This run uses the ASAP7 PDK with modified .lib files. The gates' delay, capacitance and power values were changed, so the results differ from those of the original ASAP7. The other PDK files (.lef, .gds, wire RC) are unchanged.

$ cat src/rtl/datapath_pkg.sv
// Shared opcode and FSM-state encodings for param_datapath and its ALU.
// Pure declarations: no latency, no flow control.
// Consumers import with datapath_pkg::*.
package datapath_pkg;

    localparam logic [2:0] OP_MVI = 3'd0;
    localparam logic [2:0] OP_MV  = 3'd1;
    localparam logic [2:0] OP_ADD = 3'd2;
    localparam logic [2:0] OP_SUB = 3'd3;
    localparam logic [2:0] OP_XOR = 3'd4;
    localparam logic [2:0] OP_AND = 3'd5;

    localparam logic [2:0] S_IDLE  = 3'd0;
    localparam logic [2:0] S_MOVE  = 3'd1;
    localparam logic [2:0] S_LOADA = 3'd2;
    localparam logic [2:0] S_EXEC  = 3'd3;
    localparam logic [2:0] S_WRBK  = 3'd4;
    localparam logic [2:0] S_FIN   = 3'd5;

    function automatic logic is_alu_op(input logic [2:0] op);
        return (op == OP_ADD) || (op == OP_SUB) || (op == OP_XOR) || (op == OP_AND);
    endfunction

endpackage

$ cat src/rtl/param_datapath_alu.sv
// Combinational ALU for the A/G path: ADD, SUB, XOR, AND with zero/carry.
// Latency: none (pure combinational).
// Backpressure: none; the caller decides when to capture g and the flags.
module alu_unit
    import datapath_pkg::*;
#(
    parameter int W = 16
) (
    input  logic [W-1:0] a,
    input  logic [W-1:0] b,
    input  logic [2:0]   op,
    output logic [W-1:0] g,
    output logic         zero,
    output logic         carry
);

    logic [W:0] sum;

    always_comb begin
        sum   = '0;
        g     = '0;
        carry = 1'b0;
        case (op)
            OP_ADD: begin
                sum   = {1'b0, a} + {1'b0, b};
                g     = sum[W-1:0];
                carry = sum[W];
            end
            // Two's-complement subtract: carry-out set means no borrow (a >= b).
            OP_SUB: begin
                sum   = {1'b0, a} + {1'b0, ~b} + {{W{1'b0}}, 1'b1};
                g     = sum[W-1:0];
                carry = sum[W];
            end
            OP_XOR:  g = a ^ b;
            OP_AND:  g = a & b;
            default: g = '0;
        endcase
        zero = (g == '0);
    end

endmodule

$ cat src/rtl/param_datapath.sv
// NREG x W register file with a shared A/G ALU path sequenced by a start/done FSM.
// Latency: start edge to done high is 2 cycles for MVI/MV/NOP and 4 cycles for ALU ops.
// Backpressure: start is sampled only in IDLE; requests while busy are dropped, not queued.
module param_datapath
    import datapath_pkg::*;
#(
    parameter int W      = 16,
    parameter int NREG   = 8,
    parameter int RSEL_W = $clog2(NREG)
) (
    input  logic              clk,
    input  logic              reset,
    input  logic              start,
    input  logic [2:0]        op,
    input  logic [RSEL_W-1:0] rx_sel,
    input  logic [RSEL_W-1:0] ry_sel,
    input  logic [W-1:0]      data_in,
    input  logic [RSEL_W-1:0] rd_sel,
    output logic [W-1:0]      rd_data,
    output logic              busy,
    output logic              done,
    output logic              zero_flag,
    output logic              carry_flag
);

    logic [2:0]        state_q, state_d;
    logic [2:0]        op_q, op_d;
    logic [RSEL_W-1:0] rx_q, rx_d;
    logic [RSEL_W-1:0] ry_q, ry_d;
    logic [W-1:0]      imm_q, imm_d;
    logic [W-1:0]      a_q, a_d;
    logic [W-1:0]      g_q, g_d;
    logic              zero_q, zero_d;
    logic              carry_q, carry_d;
    logic              done_q, done_d;
    logic [W-1:0]      regs_q [NREG];
    logic [W-1:0]      regs_d [NREG];

    logic              wr_en;
    logic [W-1:0]      wr_dat;
    logic [W-1:0]      alu_g;
    logic              alu_zero;
    logic              alu_carry;

    // Out-of-range selects (non-power-of-2 NREG) read as zero.
    function automatic logic [W-1:0] rd_reg(input logic [RSEL_W-1:0] s);
        return (int'(s) < NREG) ? regs_q[s] : '0;
    endfunction

    alu_unit #(.W(W)) u_alu (
        .a     (a_q),
        .b     (rd_reg(ry_q)),
        .op    (op_q),
        .g     (alu_g),
        .zero  (alu_zero),
        .carry (alu_carry)
    );

    always_comb begin
        state_d = state_q;
        op_d    = op_q;
        rx_d    = rx_q;
        ry_d    = ry_q;
        imm_d   = imm_q;
        a_d     = a_q;
        g_d     = g_q;
        zero_d  = zero_q;
        carry_d = carry_q;
        done_d  = (state_q == S_FIN);
        wr_en   = 1'b0;
        wr_dat  = '0;

        case (state_q)
            S_IDLE: begin
                if (start) begin
                    op_d = op;
                    rx_d = rx_sel;
                    ry_d = ry_sel;
                    if (op == OP_MVI) begin
                        imm_d = data_in;
                    end
                    state_d = is_alu_op(op) ? S_LOADA : S_MOVE;
                end
            end
            S_MOVE: begin
                wr_en   = (op_q == OP_MVI) || (op_q == OP_MV);
                wr_dat  = (op_q == OP_MVI) ? imm_q : rd_reg(ry_q);
                state_d = S_FIN;
            end
            S_LOADA: begin
                a_d     = rd_reg(rx_q);
                state_d = S_EXEC;
            end
            S_EXEC: begin
                g_d     = alu_g;
                zero_d  = alu_zero;
                carry_d = alu_carry;
                state_d = S_WRBK;
            end
            S_WRBK: begin
                wr_en   = 1'b1;
                wr_dat  = g_q;
                state_d = S_FIN;
            end
            S_FIN:   state_d = S_IDLE;
            default: state_d = S_IDLE;
        endcase

        // Writes to a select >= NREG match no entry and are dropped.
        for (int i = 0; i < NREG; i++) begin
            regs_d[i] = (wr_en && (int'(rx_q) == i)) ? wr_dat : regs_q[i];
        end
    end

    always_ff @(posedge clk) begin
        if (reset) begin
            state_q <= S_IDLE;
            op_q    <= '0;
            rx_q    <= '0;
            ry_q    <= '0;
            imm_q   <= '0;
            a_q     <= '0;
            g_q     <= '0;
            zero_q  <= 1'b0;
            carry_q <= 1'b0;
            done_q  <= 1'b0;
            for (int i = 0; i < NREG; i++) begin
                regs_q[i] <= '0;
            end
        end else begin
            state_q <= state_d;
            op_q    <= op_d;
            rx_q    <= rx_d;
            ry_q    <= ry_d;
            imm_q   <= imm_d;
            a_q     <= a_d;
            g_q     <= g_d;
            zero_q  <= zero_d;
            carry_q <= carry_d;
            done_q  <= done_d;
            for (int i = 0; i < NREG; i++) begin
                regs_q[i] <= regs_d[i];
            end
        end
    end

    assign rd_data    = rd_reg(rd_sel);
    assign busy       = (state_q != S_IDLE);
    assign done       = done_q;
    assign zero_flag  = zero_q;
    assign carry_flag = carry_q;

endmodule

$ cat config.mk
export PLATFORM = asap7
export DESIGN_NAME = param_datapath
export DESIGN_NICKNAME = d
export VERILOG_FILES = /design/src/rtl/datapath_pkg.sv /design/src/rtl/param_datapath_alu.sv /design/src/rtl/param_datapath.sv
export SDC_FILE = /design/constraint.sdc
export NUM_CORES = 1
export LEC_CHECK = 0
export BUFFER_PORTS_ARGS = -buffer_cell BUFx3_ASAP7_75t_R
export CORE_MARGIN = 1
export CORE_UTILIZATION = 37
export CORNER = WC
export DETAILED_ROUTE_END_ITERATION = 10
export PLACE_DENSITY_LB_ADDON = 0.3
export SLEW_MARGIN = 20
export SYNTH_ARGS = -nofsm -noshare
export SYNTH_HDL_FRONTEND = slang
export SYNTH_SLANG_ARGS = --single-unit
export TNS_END_PERCENT = 10
export WC_NLDM_LIB_FILES = /design/modified/asap7sc7p5t_AO_RVT_SS_nldm_211120.lib /design/modified/asap7sc7p5t_INVBUF_RVT_SS_nldm_220122.lib /design/modified/asap7sc7p5t_OA_RVT_SS_nldm_211120.lib /design/modified/asap7sc7p5t_SIMPLE_RVT_SS_nldm_211120.lib /design/modified/asap7sc7p5t_SEQ_RVT_SS_nldm_220123.lib
$ cat constraint.sdc
# times in ps, capacitances in fF
create_clock -name clk -period 1587 [get_ports clk]
set_clock_uncertainty 15 [all_clocks]
set_input_delay 79.35 -clock clk [delete_from_list [all_inputs] [get_ports clk]]
set_output_delay 79.35 -clock clk [all_outputs]
set_load 5 [all_outputs]
$ cat asap7_excerpts/config.mk
# Excerpt of asap7/config.mk
# The design's config.mk overrides what is set with ?=.
export DONT_USE_CELLS          = *x1p*_ASAP7* *xp*_ASAP7*
export DONT_USE_CELLS          += SDF* ICG*
export PLACE_DENSITY ?= 0.60
export MIN_ROUTING_LAYER       ?= M2
export MIN_CLK_ROUTING_LAYER   ?= M4
export MAX_ROUTING_LAYER       ?= M7
$ cat asap7_excerpts/tech.lef
# Excerpt of asap7/lef/asap7_tech_1x_201209.lef
LAYER M2
  TYPE ROUTING ;
  DIRECTION HORIZONTAL ;
  WIDTH 0.018 ;
  PITCH 0.045 0.036 ;
END M2
LAYER M3
  TYPE ROUTING ;
  DIRECTION VERTICAL ;
  PITCH 0.036 ;
  WIDTH 0.018 ;
END M3
LAYER M4
  TYPE ROUTING ;
  DIRECTION HORIZONTAL ;
  PITCH 0.048 ;
  WIDTH 0.024 ;
END M4
LAYER M5
  TYPE ROUTING ;
  DIRECTION VERTICAL ;
  PITCH 0.048 ;
  WIDTH 0.024 ;
END M5
LAYER M6
  TYPE ROUTING ;
  DIRECTION HORIZONTAL ;
  PITCH 0.064 ;
  WIDTH 0.032 ;
END M6
LAYER M7
  TYPE ROUTING ;
  DIRECTION VERTICAL ;
  PITCH 0.064 ;
  WIDTH 0.032 ;
  TYPE ROUTING ;
  DIRECTION VERTICAL ;
END M7
# Excerpt of asap7/lef/asap7sc7p5t_28_R_1x_220121a.lef
SITE asap7sc7p5t
  CLASS CORE ;
  SIZE 0.054 BY 0.270 ;
END asap7sc7p5t
$ cat asap7_excerpts/setRC.tcl
# Excerpt of asap7/setRC.tcl
# kohm/um and fF/um, for estimates until the routed wires are extracted.
set_layer_rc -layer M2 -resistance 4.62311E-02 -capacitance 1.84542E-01
set_layer_rc -layer M3 -resistance 3.63251E-02 -capacitance 1.53955E-01
set_layer_rc -layer M4 -resistance 2.03083E-02 -capacitance 1.89434E-01
set_layer_rc -layer M5 -resistance 1.93005E-02 -capacitance 1.71593E-01
set_layer_rc -layer M6 -resistance 1.18619E-02 -capacitance 1.76146E-01
set_layer_rc -layer M7 -resistance 1.25311E-02 -capacitance 1.47030E-01
set_wire_rc -signal -resistance 3.23151E-02 -capacitance 1.73323E-01
set_wire_rc -clock -resistance 5.13971E-02 -capacitance 1.44549E-01
$ cat asap7_excerpts/modified/cells.lib
/* Modified .lib (not the original ASAP7 values) */
/* Excerpt of the modified library that the flow read. It holds, for a selection of cell families,
   the type with the most total area after synthesis. Some cells of the worst setup path after
   synthesis are included. Delay tables are given for some arcs of that path, cut to the rows and
   columns near its slews and loads. Where several tables fit an arc's edges, the slowest sets its
   delay; tables that set no delay on this path are left out. Further tables are examples, with
   their first few index points only. Units and nominal conditions, the same in each file, are given
   once. Other cells, attributes and tables are omitted. */
/* /design/modified/asap7sc7p5t_AO_RVT_SS_nldm_211120.lib (modified) */
library (asap7sc7p5t_AO_RVT_SS_nldm_211120) {
  delay_model : table_lookup;
  capacitive_load_unit (1,ff);
  leakage_power_unit : "1pW";
  time_unit : "1ps";
  voltage_unit : "1V";
  nom_voltage : 0.63;
  lu_table_template (delay_template_7x7_x1) {
    variable_1 : input_net_transition;
    variable_2 : total_output_net_capacitance;
  }
  power_lut_template (power_template_7x7_x1) {
    variable_1 : input_transition_time;
    variable_2 : total_output_net_capacitance;
  }
  cell (AO21x1_ASAP7_75t_R) {
    area : 0.08748;
    leakage_power () {
      value : 941.386;
    }
    pin (Y) {
      direction : output;
      function : "(A1 * A2) + (B)";
      internal_power () {
        related_pin : "B";
        when : "(!A1 * !A2)";
        rise_power (power_template_7x7_x1) {
          index_1 ("5, 10, 20");
          index_2 ("0.72, 1.44, 2.88");
          values ( \
            "0.0825674, 0.085276, 0.087346", \
            "0.0801757, 0.0829891, 0.0852547", \
            "0.0757783, 0.0782676, 0.0810863" \
          );
        }
      }
    }
    pin (A1) {
      direction : input;
      capacitance : 0.648278;
    }
    pin (A2) {
      direction : input;
      capacitance : 0.665598;
    }
    pin (B) {
      direction : input;
      capacitance : 0.666718;
    }
  }
  cell (AOI211x1_ASAP7_75t_R) {
    area : 0.17496;
    pin (Y) {
      direction : output;
      function : "(!A1 * !B * !C) + (!A2 * !B * !C)";
      timing () {
        related_pin : "B";
        timing_sense : negative_unate;
        timing_type : combinational;
        when : "(!A1 * A2 * !C)";
        cell_rise (delay_template_7x7_x1) {
          index_1 ("20, 40");
          index_2 ("0.72, 1.44, 2.88");
          values ( \
            "20.2814, 26.5095, 38.7752", \
            "23.8271, 30.5239, 42.8507" \
          );
        }
      }
    }
    pin (A1) {
      direction : input;
      capacitance : 0.958521;
    }
    pin (A2) {
      direction : input;
      capacitance : 1.06201;
    }
    pin (B) {
      direction : input;
      capacitance : 1.03335;
    }
    pin (C) {
      direction : input;
      capacitance : 1.13956;
    }
  }
}
/* /design/modified/asap7sc7p5t_INVBUF_RVT_SS_nldm_220122.lib (modified) */
library (asap7sc7p5t_INVBUF_RVT_SS_nldm_211120) {
  lu_table_template (delay_template_7x7_x1) {
    variable_1 : input_net_transition;
    variable_2 : total_output_net_capacitance;
  }
  cell (BUFx2_ASAP7_75t_R) {
    area : 0.0729;
    leakage_power () {
      value : 1018.39;
    }
    pin (Y) {
      direction : output;
      function : "A";
    }
    pin (A) {
      direction : input;
      capacitance : 0.45585;
    }
  }
  cell (BUFx6f_ASAP7_75t_R) {
    area : 0.1458;
    pin (Y) {
      direction : output;
      function : "A";
      timing () {
        related_pin : "A";
        timing_sense : positive_unate;
        timing_type : combinational;
        cell_rise (delay_template_7x7_x1) {
          index_1 ("10, 20, 40");
          index_2 ("2.88, 5.76, 11.52");
          values ( \
            "24.2302, 28.3907, 35.5883", \
            "28.1775, 32.2342, 39.4309", \
            "35.2936, 39.3245, 46.6249" \
          );
        }
      }
    }
    pin (A) {
      direction : input;
      capacitance : 1.00732;
    }
  }
  cell (INVx1_ASAP7_75t_R) {
    area : 0.04374;
    leakage_power () {
      value : 346.507;
    }
    pin (Y) {
      direction : output;
      function : "!A";
    }
    pin (A) {
      direction : input;
      capacitance : 0.526677;
    }
  }
  cell (INVx2_ASAP7_75t_R) {
    area : 0.05832;
    pin (Y) {
      direction : output;
      function : "!A";
      timing () {
        related_pin : "A";
        timing_sense : negative_unate;
        timing_type : combinational;
        cell_rise (delay_template_7x7_x1) {
          index_1 ("10, 20, 40, 80");
          index_2 ("1.44, 2.88, 5.76");
          values ( \
            "14.2264, 20.4108, 32.4805", \
            "18.759, 25.2053, 37.2693", \
            "24.8349, 33.8558, 47.0138", \
            "32.8085, 45.306, 63.8342" \
          );
        }
      }
    }
    pin (A) {
      direction : input;
      capacitance : 1.00952;
    }
  }
}
/* /design/modified/asap7sc7p5t_OA_RVT_SS_nldm_211120.lib (modified) */
library (asap7sc7p5t_OA_RVT_SS_nldm_211120) {
  lu_table_template (delay_template_7x7_x1) {
    variable_1 : input_net_transition;
    variable_2 : total_output_net_capacitance;
  }
  power_lut_template (power_template_7x7_x1) {
    variable_1 : input_transition_time;
    variable_2 : total_output_net_capacitance;
  }
  cell (OA211x2_ASAP7_75t_R) {
    area : 0.11664;
    leakage_power () {
      value : 1616.2;
    }
    pin (Y) {
      direction : output;
      function : "(A1 * B * C) + (A2 * B * C)";
      timing () {
        related_pin : "C";
        timing_sense : positive_unate;
        timing_type : combinational;
        when : "(A1 * A2 * B)";
        cell_fall (delay_template_7x7_x1) {
          index_1 ("5, 10, 20, 40");
          index_2 ("1.44, 2.88");
          values ( \
            "77.4306, 86.2708", \
            "79.6449, 88.4393", \
            "84.3581, 93.1671", \
            "94.75, 103.51" \
          );
        }
      }
      internal_power () {
        related_pin : "C";
        when : "(!A1 * A2 * B)";
        rise_power (power_template_7x7_x1) {
          index_1 ("5, 10, 20");
          index_2 ("1.44, 2.88, 5.76");
          values ( \
            "0.113921, 0.116907, 0.121151", \
            "0.113386, 0.11638, 0.120664", \
            "0.112442, 0.115674, 0.119898" \
          );
        }
      }
    }
    pin (A1) {
      direction : input;
      capacitance : 0.466094;
    }
    pin (A2) {
      direction : input;
      capacitance : 0.495845;
    }
    pin (B) {
      direction : input;
      capacitance : 0.37589;
    }
    pin (C) {
      direction : input;
      capacitance : 0.386411;
    }
  }
}
/* /design/modified/asap7sc7p5t_SIMPLE_RVT_SS_nldm_211120.lib (modified) */
library (asap7sc7p5t_SIMPLE_RVT_SS_nldm_211120) {
  lu_table_template (delay_template_7x7_x1) {
    variable_1 : input_net_transition;
    variable_2 : total_output_net_capacitance;
  }
  cell (AND2x2_ASAP7_75t_R) {
    area : 0.08748;
    leakage_power () {
      value : 1264.74;
    }
    pin (Y) {
      direction : output;
      function : "(A * B)";
      timing () {
        related_pin : "A";
        timing_sense : positive_unate;
        timing_type : combinational;
        cell_rise (delay_template_7x7_x1) {
          index_1 ("5, 10");
          index_2 ("1.44, 2.88");
          values ( \
            "24.9318, 29.9309", \
            "26.1882, 31.1848" \
          );
        }
      }
    }
    pin (A) {
      direction : input;
      capacitance : 0.389322;
    }
    pin (B) {
      direction : input;
      capacitance : 0.426638;
    }
  }
  cell (FAx1_ASAP7_75t_R) {
    area : 0.20412;
    pin (CON) {
      direction : output;
      function : "(!A * !B) + (!A * !CI) + (!B * !CI)";
    }
    pin (SN) {
      direction : output;
      function : "(A * B * !CI) + (A * !B * CI) + (!A * B * CI) + (!A * !B * !CI)";
      timing () {
        related_pin : "B";
        timing_sense : non_unate;
        timing_type : combinational;
        cell_fall (delay_template_7x7_x1) {
          index_1 ("20, 40, 80");
          index_2 ("0.72, 1.44");
          values ( \
            "69.5058, 95.0433", \
            "75.9717, 101.387", \
            "89.6545, 115.61" \
          );
        }
      }
    }
    pin (A) {
      direction : input;
      capacitance : 1.74868;
    }
    pin (B) {
      direction : input;
      capacitance : 1.91336;
    }
    pin (CI) {
      direction : input;
      capacitance : 1.45194;
    }
  }
  cell (MAJx2_ASAP7_75t_R) {
    area : 0.13122;
    leakage_power () {
      value : 1103.17;
    }
    pin (Y) {
      direction : output;
      function : "(A * B) + (A * C) + (B * C)";
    }
    pin (A) {
      direction : input;
      capacitance : 0.578115;
    }
    pin (B) {
      direction : input;
      capacitance : 1.08808;
    }
    pin (C) {
      direction : input;
      capacitance : 0.917926;
    }
  }
  cell (NAND2x1_ASAP7_75t_R) {
    area : 0.08748;
    leakage_power () {
      value : 499.751;
    }
    pin (Y) {
      direction : output;
      function : "(!A) + (!B)";
      timing () {
        related_pin : "B";
        timing_sense : negative_unate;
        timing_type : combinational;
        cell_fall (delay_template_7x7_x1) {
          index_1 ("40, 80");
          index_2 ("0.72, 1.44");
          values ( \
            "14.274, 18.3549", \
            "18.2717, 23.8698" \
          );
        }
      }
    }
    pin (A) {
      direction : input;
      capacitance : 1.01739;
    }
    pin (B) {
      direction : input;
      capacitance : 1.01689;
    }
  }
  cell (NOR2x1_ASAP7_75t_R) {
    area : 0.08748;
    leakage_power () {
      value : 716.841;
    }
    pin (Y) {
      direction : output;
      function : "(!A * !B)";
      timing () {
        related_pin : "B";
        timing_sense : negative_unate;
        timing_type : combinational;
        cell_rise (delay_template_7x7_x1) {
          index_1 ("20, 40");
          index_2 ("0.72, 1.44, 2.88");
          values ( \
            "14.0367, 18.06, 26.0279", \
            "17.4192, 22.8326, 31.4163" \
          );
        }
      }
    }
    pin (A) {
      direction : input;
      capacitance : 0.883793;
    }
    pin (B) {
      direction : input;
      capacitance : 0.898315;
    }
  }
  cell (OR3x1_ASAP7_75t_R) {
    area : 0.08748;
    leakage_power () {
      value : 624.905;
    }
    pin (Y) {
      direction : output;
      function : "(A) + (B) + (C)";
      timing () {
        related_pin : "A";
        timing_sense : positive_unate;
        timing_type : combinational;
        cell_fall (delay_template_7x7_x1) {
          index_1 ("20, 40");
          index_2 ("1.44, 2.88");
          values ( \
            "40.4639, 47.9508", \
            "45.0367, 52.528" \
          );
        }
      }
    }
    pin (A) {
      direction : input;
      capacitance : 0.653523;
    }
    pin (B) {
      direction : input;
      capacitance : 0.607975;
    }
    pin (C) {
      direction : input;
      capacitance : 0.608595;
    }
  }
  cell (XNOR2x2_ASAP7_75t_R) {
    area : 0.16038;
    leakage_power () {
      value : 1574.38;
    }
    pin (Y) {
      direction : output;
      function : "(A * B) + (!A * !B)";
      timing () {
        related_pin : "B";
        timing_sense : negative_unate;
        timing_type : combinational;
        when : "!A";
        cell_fall (delay_template_7x7_x1) {
          index_1 ("20, 40");
          index_2 ("1.44, 2.88, 5.76");
          values ( \
            "45.8802, 50.4706, 57.8868", \
            "50.3196, 54.9175, 62.3267" \
          );
        }
      }
    }
    pin (A) {
      direction : input;
      capacitance : 1.03752;
    }
    pin (B) {
      direction : input;
      capacitance : 0.98761;
    }
  }
}
/* /design/modified/asap7sc7p5t_SEQ_RVT_SS_nldm_220123.lib (modified) */
library (asap7sc7p5t_SEQ_RVT_SS_nldm_220123) {
  lu_table_template (delay_template_7x7) {
    variable_1 : input_net_transition;
    variable_2 : total_output_net_capacitance;
  }
  power_lut_template (passive_power_template_7x1) {
    variable_1 : input_transition_time;
  }
  cell (DFFHQNx1_ASAP7_75t_R) {
    area : 0.2916;
    leakage_power () {
      value : 1668.57;
    }
    pin (QN) {
      direction : output;
      function : "IQN";
      timing () {
        related_pin : "CLK";
        timing_sense : non_unate;
        timing_type : rising_edge;
        cell_rise (delay_template_7x7) {
          index_1 ("5, 10");
          index_2 ("0.72, 1.44");
          values ( \
            "75.0939, 83.4228", \
            "77.0635, 85.3868" \
          );
        }
      }
    }
    pin (CLK) {
      direction : input;
      capacitance : 0.486835;
      internal_power () {
        when : "(!D * !QN)";
        fall_power (passive_power_template_7x1) {
          index_1 ("5, 10, 20");
          values ( \
            "0.257242, 0.256043, 0.253708" \
          );
        }
      }
    }
    pin (D) {
      direction : input;
      capacitance : 0.571951;
    }
    ff (IQN,IQNN) {
      clocked_on : "CLK";
      next_state : "!D";
    }
  }
}
The following results are with the modified .lib, not the original.
Word-level counts from Yosys, hierarchy flattened
Memory sizes are Yosys's and may differ from the RTL's. A register that Yosys moved wholly into a read port is not among the register bits. Cells that the tools add are included.

Add/sub/neg operators: 3. Equal/unequal tests: 30. Mux-type cells: 29. Bitwise gates (word level): 11. Reductions and logical operators: 29.

Operators by type and width (count): $mux W16 (17); $pmux W16 S4 (1); $add A16 B16 Y17 (2); $pmux W16 S2 (1); $eq A3 B3 Y1 const B (10); $eq A3 B2 Y1 const B (8); $reduce_and A2 Y1 (9); $add A17 B1 Y17 const B (1); $and A16 B16 Y16 (1); $logic_not A16 Y1 (1); $not A16 Y16 (1); $xor A16 B16 Y16 (1); $logic_not A3 Y1 (4); $pmux W3 S4 (1); $eq A3 B1 Y1 const B (3); $mux W3 (3); $logic_and A1 B1 Y1 (8); $ne A1 B1 Y1 const B (8); $or A1 B1 Y1 (8); $logic_or A1 B1 Y1 (4); $pmux W1 S2 (2); $mux W1 (3); $reduce_and A3 Y1 (1); $reduce_bool A3 Y1 (1); other kinds (3) (3).

Register bits after elaboration: 47. Bits in writable memories: 128. Input bits: 31. Output and inout bits: 20. Word-level logic and storage cells: 112. Memories: 1.

Memories: regs_q (depth 8, bits a word 16, read ports 3, clocked after memory_dff 2, write ports 8, line param_datapath.sv:36) `logic [W-1:0] regs_q [NREG];`.

Depth between registers and ports, before layout
Depth in word-level cells: 7. Mapped depth: 22. Gate-level depth less buffers: 16.

Cells and area by module
A second synthesis with hierarchy kept.

Cells, all modules: 1850. Area, all modules: 233.265 um^2.

By module, submodules not included: param_datapath (times used 1, cells each 1438, area an instance 189.059 um^2, seq. area each 56.570 um^2); alu_unit (times used 1, cells each 412, area an instance 44.207 um^2, seq. area each 0.000 um^2).

Least setup slack after synthesis
Ideal clock, no wire load.

Kind: register -> register. Start point: register with a tool-made name. End point: register g_q[15]. Library setup time: 32.5 ps. Arrival: 1053.6 ps. Data required time: 1539.5 ps. Slack: 485.9 ps. Cell stages (with the launch flop): 21. Buffers on the path: 4. Period minus slack after synthesis: 1101.1 ps. Cells stage by stage: DFFHQNx1 > BUFx6f > BUFx3 > BUFx3 > NAND2x1 > OA211x2 > AO21x1 > NOR2x1 > XNOR2x2 > BUFx3 > OR3x1 > AO221x1 > OA211x2 > OR3x1 > MAJx2 > MAJx2 > INVx2 > FAx1 > OA211x2 > OA211x2 > AOI211x1.

RTL lines: end signal, assigned (line param_datapath.sv:137) `g_q <= g_d;`; end, declared (line param_datapath.sv:32) `logic [W-1:0] g_q, g_d;`.

The excerpt's cells in the synthesized netlist
Instances and area: DFFHQNx1 (count 194, total area 56.570 um^2); OA211x2 (count 205, total area 23.911 um^2); AO21x1 (count 202, total area 17.671 um^2); NAND2x1 (count 188, total area 16.446 um^2); BUFx2 (count 201, total area 14.653 um^2); OR3x1 (count 134, total area 11.722 um^2); INVx1 (count 221, total area 9.667 um^2); AND2x2 (count 70, total area 6.124 um^2); NOR2x1 (count 56, total area 4.899 um^2); AOI211x1 (count 16, total area 2.799 um^2); MAJx2 (count 21, total area 2.756 um^2); XNOR2x2 (count 15, total area 2.406 um^2); BUFx6f (count 7, total area 1.021 um^2); FAx1 (count 3, total area 0.612 um^2); INVx2 (count 1, total area 0.058 um^2); types not in the excerpt (30) (count 350, total area 41.772 um^2); total (count 1884, total area 213.087 um^2).

Worst setup path after synthesis, arc by arc
Ideal clock, no wire load.

Kind: register -> register. Clock arrival at the launching flip-flop: 0.0 ps.

Arc by arc: DFFHQNx1 (arc CLK->QN, edges rise->rise, input transition 0.0 ps, load 1.01 fF, arc delay 76.5 ps, output arrival 76.5 ps); BUFx6f (arc A->Y, edges rise->rise, input transition 35.4 ps, load 4.55 fF, arc delay 36.0 ps, output arrival 112.4 ps); BUFx3 (arc A->Y, edges rise->rise, input transition 19.1 ps, load 7.04 fF, arc delay 43.3 ps, output arrival 155.7 ps); BUFx3 (arc A->Y, edges rise->rise, input transition 42.5 ps, load 8.08 fF, arc delay 54.0 ps, output arrival 209.7 ps); NAND2x1 (arc B->Y, edges rise->fall, input transition 48.1 ps, load 0.38 fF, arc delay 13.0 ps, output arrival 222.7 ps); OA211x2 (arc C->Y, edges fall->fall, input transition 14.3 ps, load 0.67 fF, arc delay 76.9 ps, output arrival 299.6 ps); AO21x1 (arc B->Y, edges fall->fall, input transition 28.8 ps, load 2.08 fF, arc delay 40.2 ps, output arrival 339.8 ps); NOR2x1 (arc B->Y, edges fall->rise, input transition 25.2 ps, load 2.00 fF, arc delay 22.5 ps, output arrival 362.3 ps); XNOR2x2 (arc B->Y, edges rise->fall, input transition 31.9 ps, load 1.81 fF, arc delay 49.7 ps, output arrival 412.0 ps); BUFx3 (arc A->Y, edges fall->fall, input transition 17.2 ps, load 7.67 fF, arc delay 44.7 ps, output arrival 456.7 ps); OR3x1 (arc C->Y, edges fall->fall, input transition 35.1 ps, load 1.92 fF, arc delay 47.8 ps, output arrival 504.5 ps); AO221x1 (arc A2->Y, edges fall->fall, input transition 25.5 ps, load 1.95 fF, arc delay 51.6 ps, output arrival 556.1 ps); OA211x2 (arc C->Y, edges fall->fall, input transition 27.8 ps, load 0.65 fF, arc delay 83.6 ps, output arrival 639.7 ps); OR3x1 (arc A->Y, edges fall->fall, input transition 28.7 ps, load 1.89 fF, arc delay 44.8 ps, output arrival 684.5 ps); MAJx2 (arc C->Y, edges fall->fall, input transition 25.3 ps, load 0.92 fF, arc delay 51.3 ps, output arrival 735.8 ps); MAJx2 (arc C->Y, edges fall->fall, input transition 20.6 ps, load 1.01 fF, arc delay 50.3 ps, output arrival 786.1 ps); INVx2 (arc A->Y, edges fall->rise, input transition 20.9 ps, load 1.91 fF, arc delay 21.2 ps, output arrival 807.3 ps); FAx1 (arc B->SN, edges rise->fall, input transition 24.8 ps, load 0.47 fF, arc delay 62.1 ps, output arrival 869.4 ps); OA211x2 (arc A1->Y, edges fall->fall, input transition 56.2 ps, load 0.74 fF, arc delay 80.6 ps, output arrival 950.0 ps); OA211x2 (arc B->Y, edges fall->fall, input transition 29.3 ps, load 1.03 fF, arc delay 82.7 ps, output arrival 1032.7 ps); AOI211x1 (arc B->Y, edges fall->rise, input transition 31.5 ps, load 0.57 fF, arc delay 21.0 ps, output arrival 1053.6 ps).

Arrival: 1053.6 ps. Data required time: 1539.5 ps. Slack: 485.9 ps.

The following results are with the modified .lib, not the original.
==> impl_metrics.env <==
export IMPL_drv_slew=0
export IMPL_critical_path_class="flip-flop to flip-flop"
export IMPL_root_buffer="BUFx8"
export IMPL_layout_drive_gt1_share_pct=34.4
export IMPL_worst_setup_path_start_kind="flip-flop"
export IMPL_cts_setup_buffers=0
export IMPL_cpMaxStageDelayCell="DFFHQNx3"
export IMPL_yosysTopAreaCell="DFFHQNx1"
export IMPL_drt_wl_total_um=5890
export IMPL_syn_cell_area_um2=213
export IMPL_gp_congestion=0.600
export IMPL_path_cells="BUFx3 > NAND2x1 > OA211x2 > OR3x2 > AO32x1 > AO221x1 > AO221x1 > OA211x2 > OR3x1 > MAJx2 > MAJx2 > INVx2 > FAx1 > OA211x2 > OA211x2 > AOI211x1"
export IMPL_power_frac_seq_pct=25.0
export IMPL_syn_nets=1918
export IMPL_synthFlopType="DFFHQNx1"
export IMPL_crit_required_ps=1667
export IMPL_p_int_uw=157
export IMPL_hold_viol_final=0
export IMPL_fin_util_pct=38.5
export IMPL_num_io_pins=51
export IMPL_synthToLayoutAreaGrowth_pct=2.79
export IMPL_worst_r2r_cell_count=16
export IMPL_p_sw_uw=145
export IMPL_grt_pass1_vias=14700
export IMPL_ys_async_sr_fraction_pct=0
export IMPL_initial_core_util_pct=37.5
export IMPL_hp_class="input pin to flip-flop"
export IMPL_drt_first_pass_iters=4
export IMPL_dp_hpwl_um=4110
export IMPL_fin_area_um2=219
export IMPL_fmax_mhz=781
export IMPL_regToRegEndpoint="g_q[15]"
export IMPL_synthCells=1884
export IMPL_nNetsFinal=1822
export IMPL_cts_buffers=17
export IMPL_drv_cap=0
export IMPL_clockBufferDepth=2
export IMPL_grt_total_usage_pct=10.4
export IMPL_pwr_share_comb_pct=44.5
export IMPL_post_route_period_util_pct=80.7
export IMPL_cts_max_level=4
export IMPL_n_antenna_cell=0
export IMPL_crit_arrival_ps=1361
export IMPL_min_to="state_q[0]"
export IMPL_wl_per_cell_um=2.98
export IMPL_worstSetupEndpointType="flip-flop"
export IMPL_first_iter_violations=465
export IMPL_worst_slew_pin_slew_ps=260
export IMPL_path_clk_slew_ps=25
export IMPL_clockPowerShare_pct=30.5
export IMPL_power_leakage_uw=1.73
export IMPL_peakVddDrop_mv=0.635
export IMPL_synth_area_per_cell_um2=0.113
export IMPL_ys_top_cells_by_area="DFFHQNx1 (27%), OA211x2 (11%), AO21x1 (8.3%)"
export IMPL_setup_viol=0
export IMPL_instances_no_fill=1976
export IMPL_via_per_inst=8.52
export IMPL_core_area_um2=568
export IMPL_fillerInstances=2751
export IMPL_hold_depth=2
export IMPL_max_slew_margin_pct=18.7
export IMPL_grt_setup_unrepaired="false"
export IMPL_portBuffers=50
export IMPL_timing_setup_tns_ps=0
export IMPL_postPlaceCellArea_um2=208
export IMPL_core_rowCount=88
export IMPL_path_max_fanout=35
export IMPL_grt_max_degree=75
export IMPL_yosys_area_top_type_share_pct=26.5
export IMPL_synth_seq_cells=194
export IMPL_outcome="finished, final reports clean"
export IMPL_clkLatencyLatePin_ps=129
export IMPL_hold_start="reset"
export IMPL_clkSinkCount=194
export IMPL_vias=16800
export IMPL_swShare_pct=47.7
export IMPL_ctsResizeCount=0
export IMPL_dieArea_um2=676
export IMPL_fp_dieH_um=26.0
export IMPL_drc_errors=0
export IMPL_ant_nets=0
export IMPL_p_per_area_mw_per_mm2=1380
export IMPL_period_minus_slack_ps=1281
export IMPL_synth_distinct_cells=45
export IMPL_r2r_setup_slack_ps=306
export IMPL_slowest_delay_ps=192
export IMPL_cts_tree="done"
export IMPL_cpMostUsedCell="OA211x2"
export IMPL_die_w_um=26.0
export IMPL_grt_overflow_total=0
export IMPL_synth_seq_area_share_pct=26.5
export IMPL_grt_pass1_wl_um=8610
export IMPL_ys_warn_count=1
export IMPL_placed_cells=1920
synthesized netlist by cell type, types with 5 or more instances:
master and count:
XNOR2x2 15, AND3x1 37, NOR2x1 56, AO21x1 202, MAJx2 21, AO22x1 18, NAND2x1 188, BUFx3 10
XOR2x2 5, OR4x1 5, BUFx6f 7, OR3x1 134, NAND3x1 7, OA21x2 105, OA222x2 12, INVx1 221
AOI211x1 16, OA22x2 13, AO221x1 11, AND2x2 70, AOI21x1 19, OAI21x1 41, DFFHQNx1 194, OR2x2 11
BUFx2 201, OA211x2 205, AO32x1 13, NOR3x1 6
worst max-delay path, delay by kind of cell (launching register included):
family                     cells  cell delay (ps)
DFF                            1              192
and+or+nand+nor                3              137
adders and majority gates      3              175
buffers and inverters          2              151
AOI/OAI and AO/OA              8              563
area by class of cell:
type / instances / area (µm²) / share of cell area, %
tap: 176 / 5.13 / 2.34
sequential: 194 / 56.6 / 25.9
timing repair buffer: 107 / 9.75 / 4.45
multi-input combinational: 1245 / 129 / 59.0
clock inverter: 13 / 2.77 / 1.26
inverter: 223 / 9.89 / 4.51
clock buffer: 18 / 5.57 / 2.54
layout by cell type (no fill, tap or decap), types with 5 or more instances in the layout:
cell and count:
OR4x1 5, AO32x1 13, AOI21x1 19, XNOR2x2 15, AO22x1 18, AND2x2 70
NOR3x1 6, BUFx2 21, AND3x1 37, OR3x1 134, BUFx16f 17, AO21x1 202
BUFx3 78, OR2x2 11, OA22x2 13, OA211x2 205, MAJx2 21, DFFHQNx1 190
OAI21x1 41, NAND2x1 188, OA222x2 12, OA21x2 105, NAND3x1 7, BUFx6f 5
NOR2x1 56, AO221x1 11, XOR2x2 5, INVx1 217, AOI211x1 16
registers in the layout (all words and copies together), names as in the netlist, named ones only:
register and flops:
carry_flag 1, imm_q 16, done 1, zero_flag 1
a_q 16, ry_q 3, g_q 16, rx_q 3
regs_q 128, op_q 3, state_q 3
layer usage:
| layer | vias to the layer above | wire, µm | global-route usage, % | share of wire (%) |
|---|---|---|---|---|
| M1 | 6305 | - | - | - |
| M2 | 9421 | 2280 | 23.5 | 39 |
| M3 | 1024 | 2980 | 21.8 | 51 |
| M4 | 92 | 495 | 2.40 | 8.4 |
| M5 | 0 | 137 | 2.39 | 2.3 |
| M6 | 0 | 0 | 0 | 0 |
| M7 | - | 0 | 0 | 0 |
power by group through the flow:
stage	registers (µW)	clock network, µW	logic, µW
detailed placement	78.1	0	132
global placement	78.0	0	131
global route	76.2	97.2	140
CTS	75.8	93.5	133
finish	75.9	92.5	135
floorplan	75.3	0	118
how the worst max path moves through the flow:
| stage | endpoint | depth (start not counted) |
|---|---|---|
| final | g_q[15] | 16 |
| after global routing | g_q[15] | 16 |
| after CTS | g_q[15] | 16 |
| after detailed placement | g_q[15] | 16 |
| after global placement | g_q[15] | 16 |
| after floorplan | g_q[15] | 20 |
kinds of logic (layout without fill, tap and decap cells):
| kind of cell | after synthesis | count (layout) | synth area share [%] |
|---|---|---|---|
| XOR/XNOR | 20 | 20 | 1.51 |
| flip-flops | 194 | 194 | 26.5 |
| AND/OR/NAND/NOR | 526 | 526 | 22.2 |
| adder cells (fa/ha/maj) | 24 | 24 | 1.58 |
| buffers and inverters | 445 | 361 | 12.8 |
| AO/OA/AOI/OAI | 675 | 675 | 35.4 |
through the flow:
| stage | total power [µW] | hold slack [ps] | setup WS (ps) |
|---|---|---|---|
| floorplan | 193 | 73.0 | 486 |
| global placement | 209 | 76.4 | 347 |
| detailed placement | 210 | 75.8 | 337 |
| CTS | 302 | 0.268 | 327 |
| global route | 313 | 1.87 | 276 |
| finish | 303 | 6.31 | 306 |
what timing repair did:
item / CTS / global route
hold buffers: 19 / 2
endpoints found under the hold margin: 19 / 2
setup endpoints to repair: 0 / 0
No activity file was read; power rests on OpenSTA's default activity.
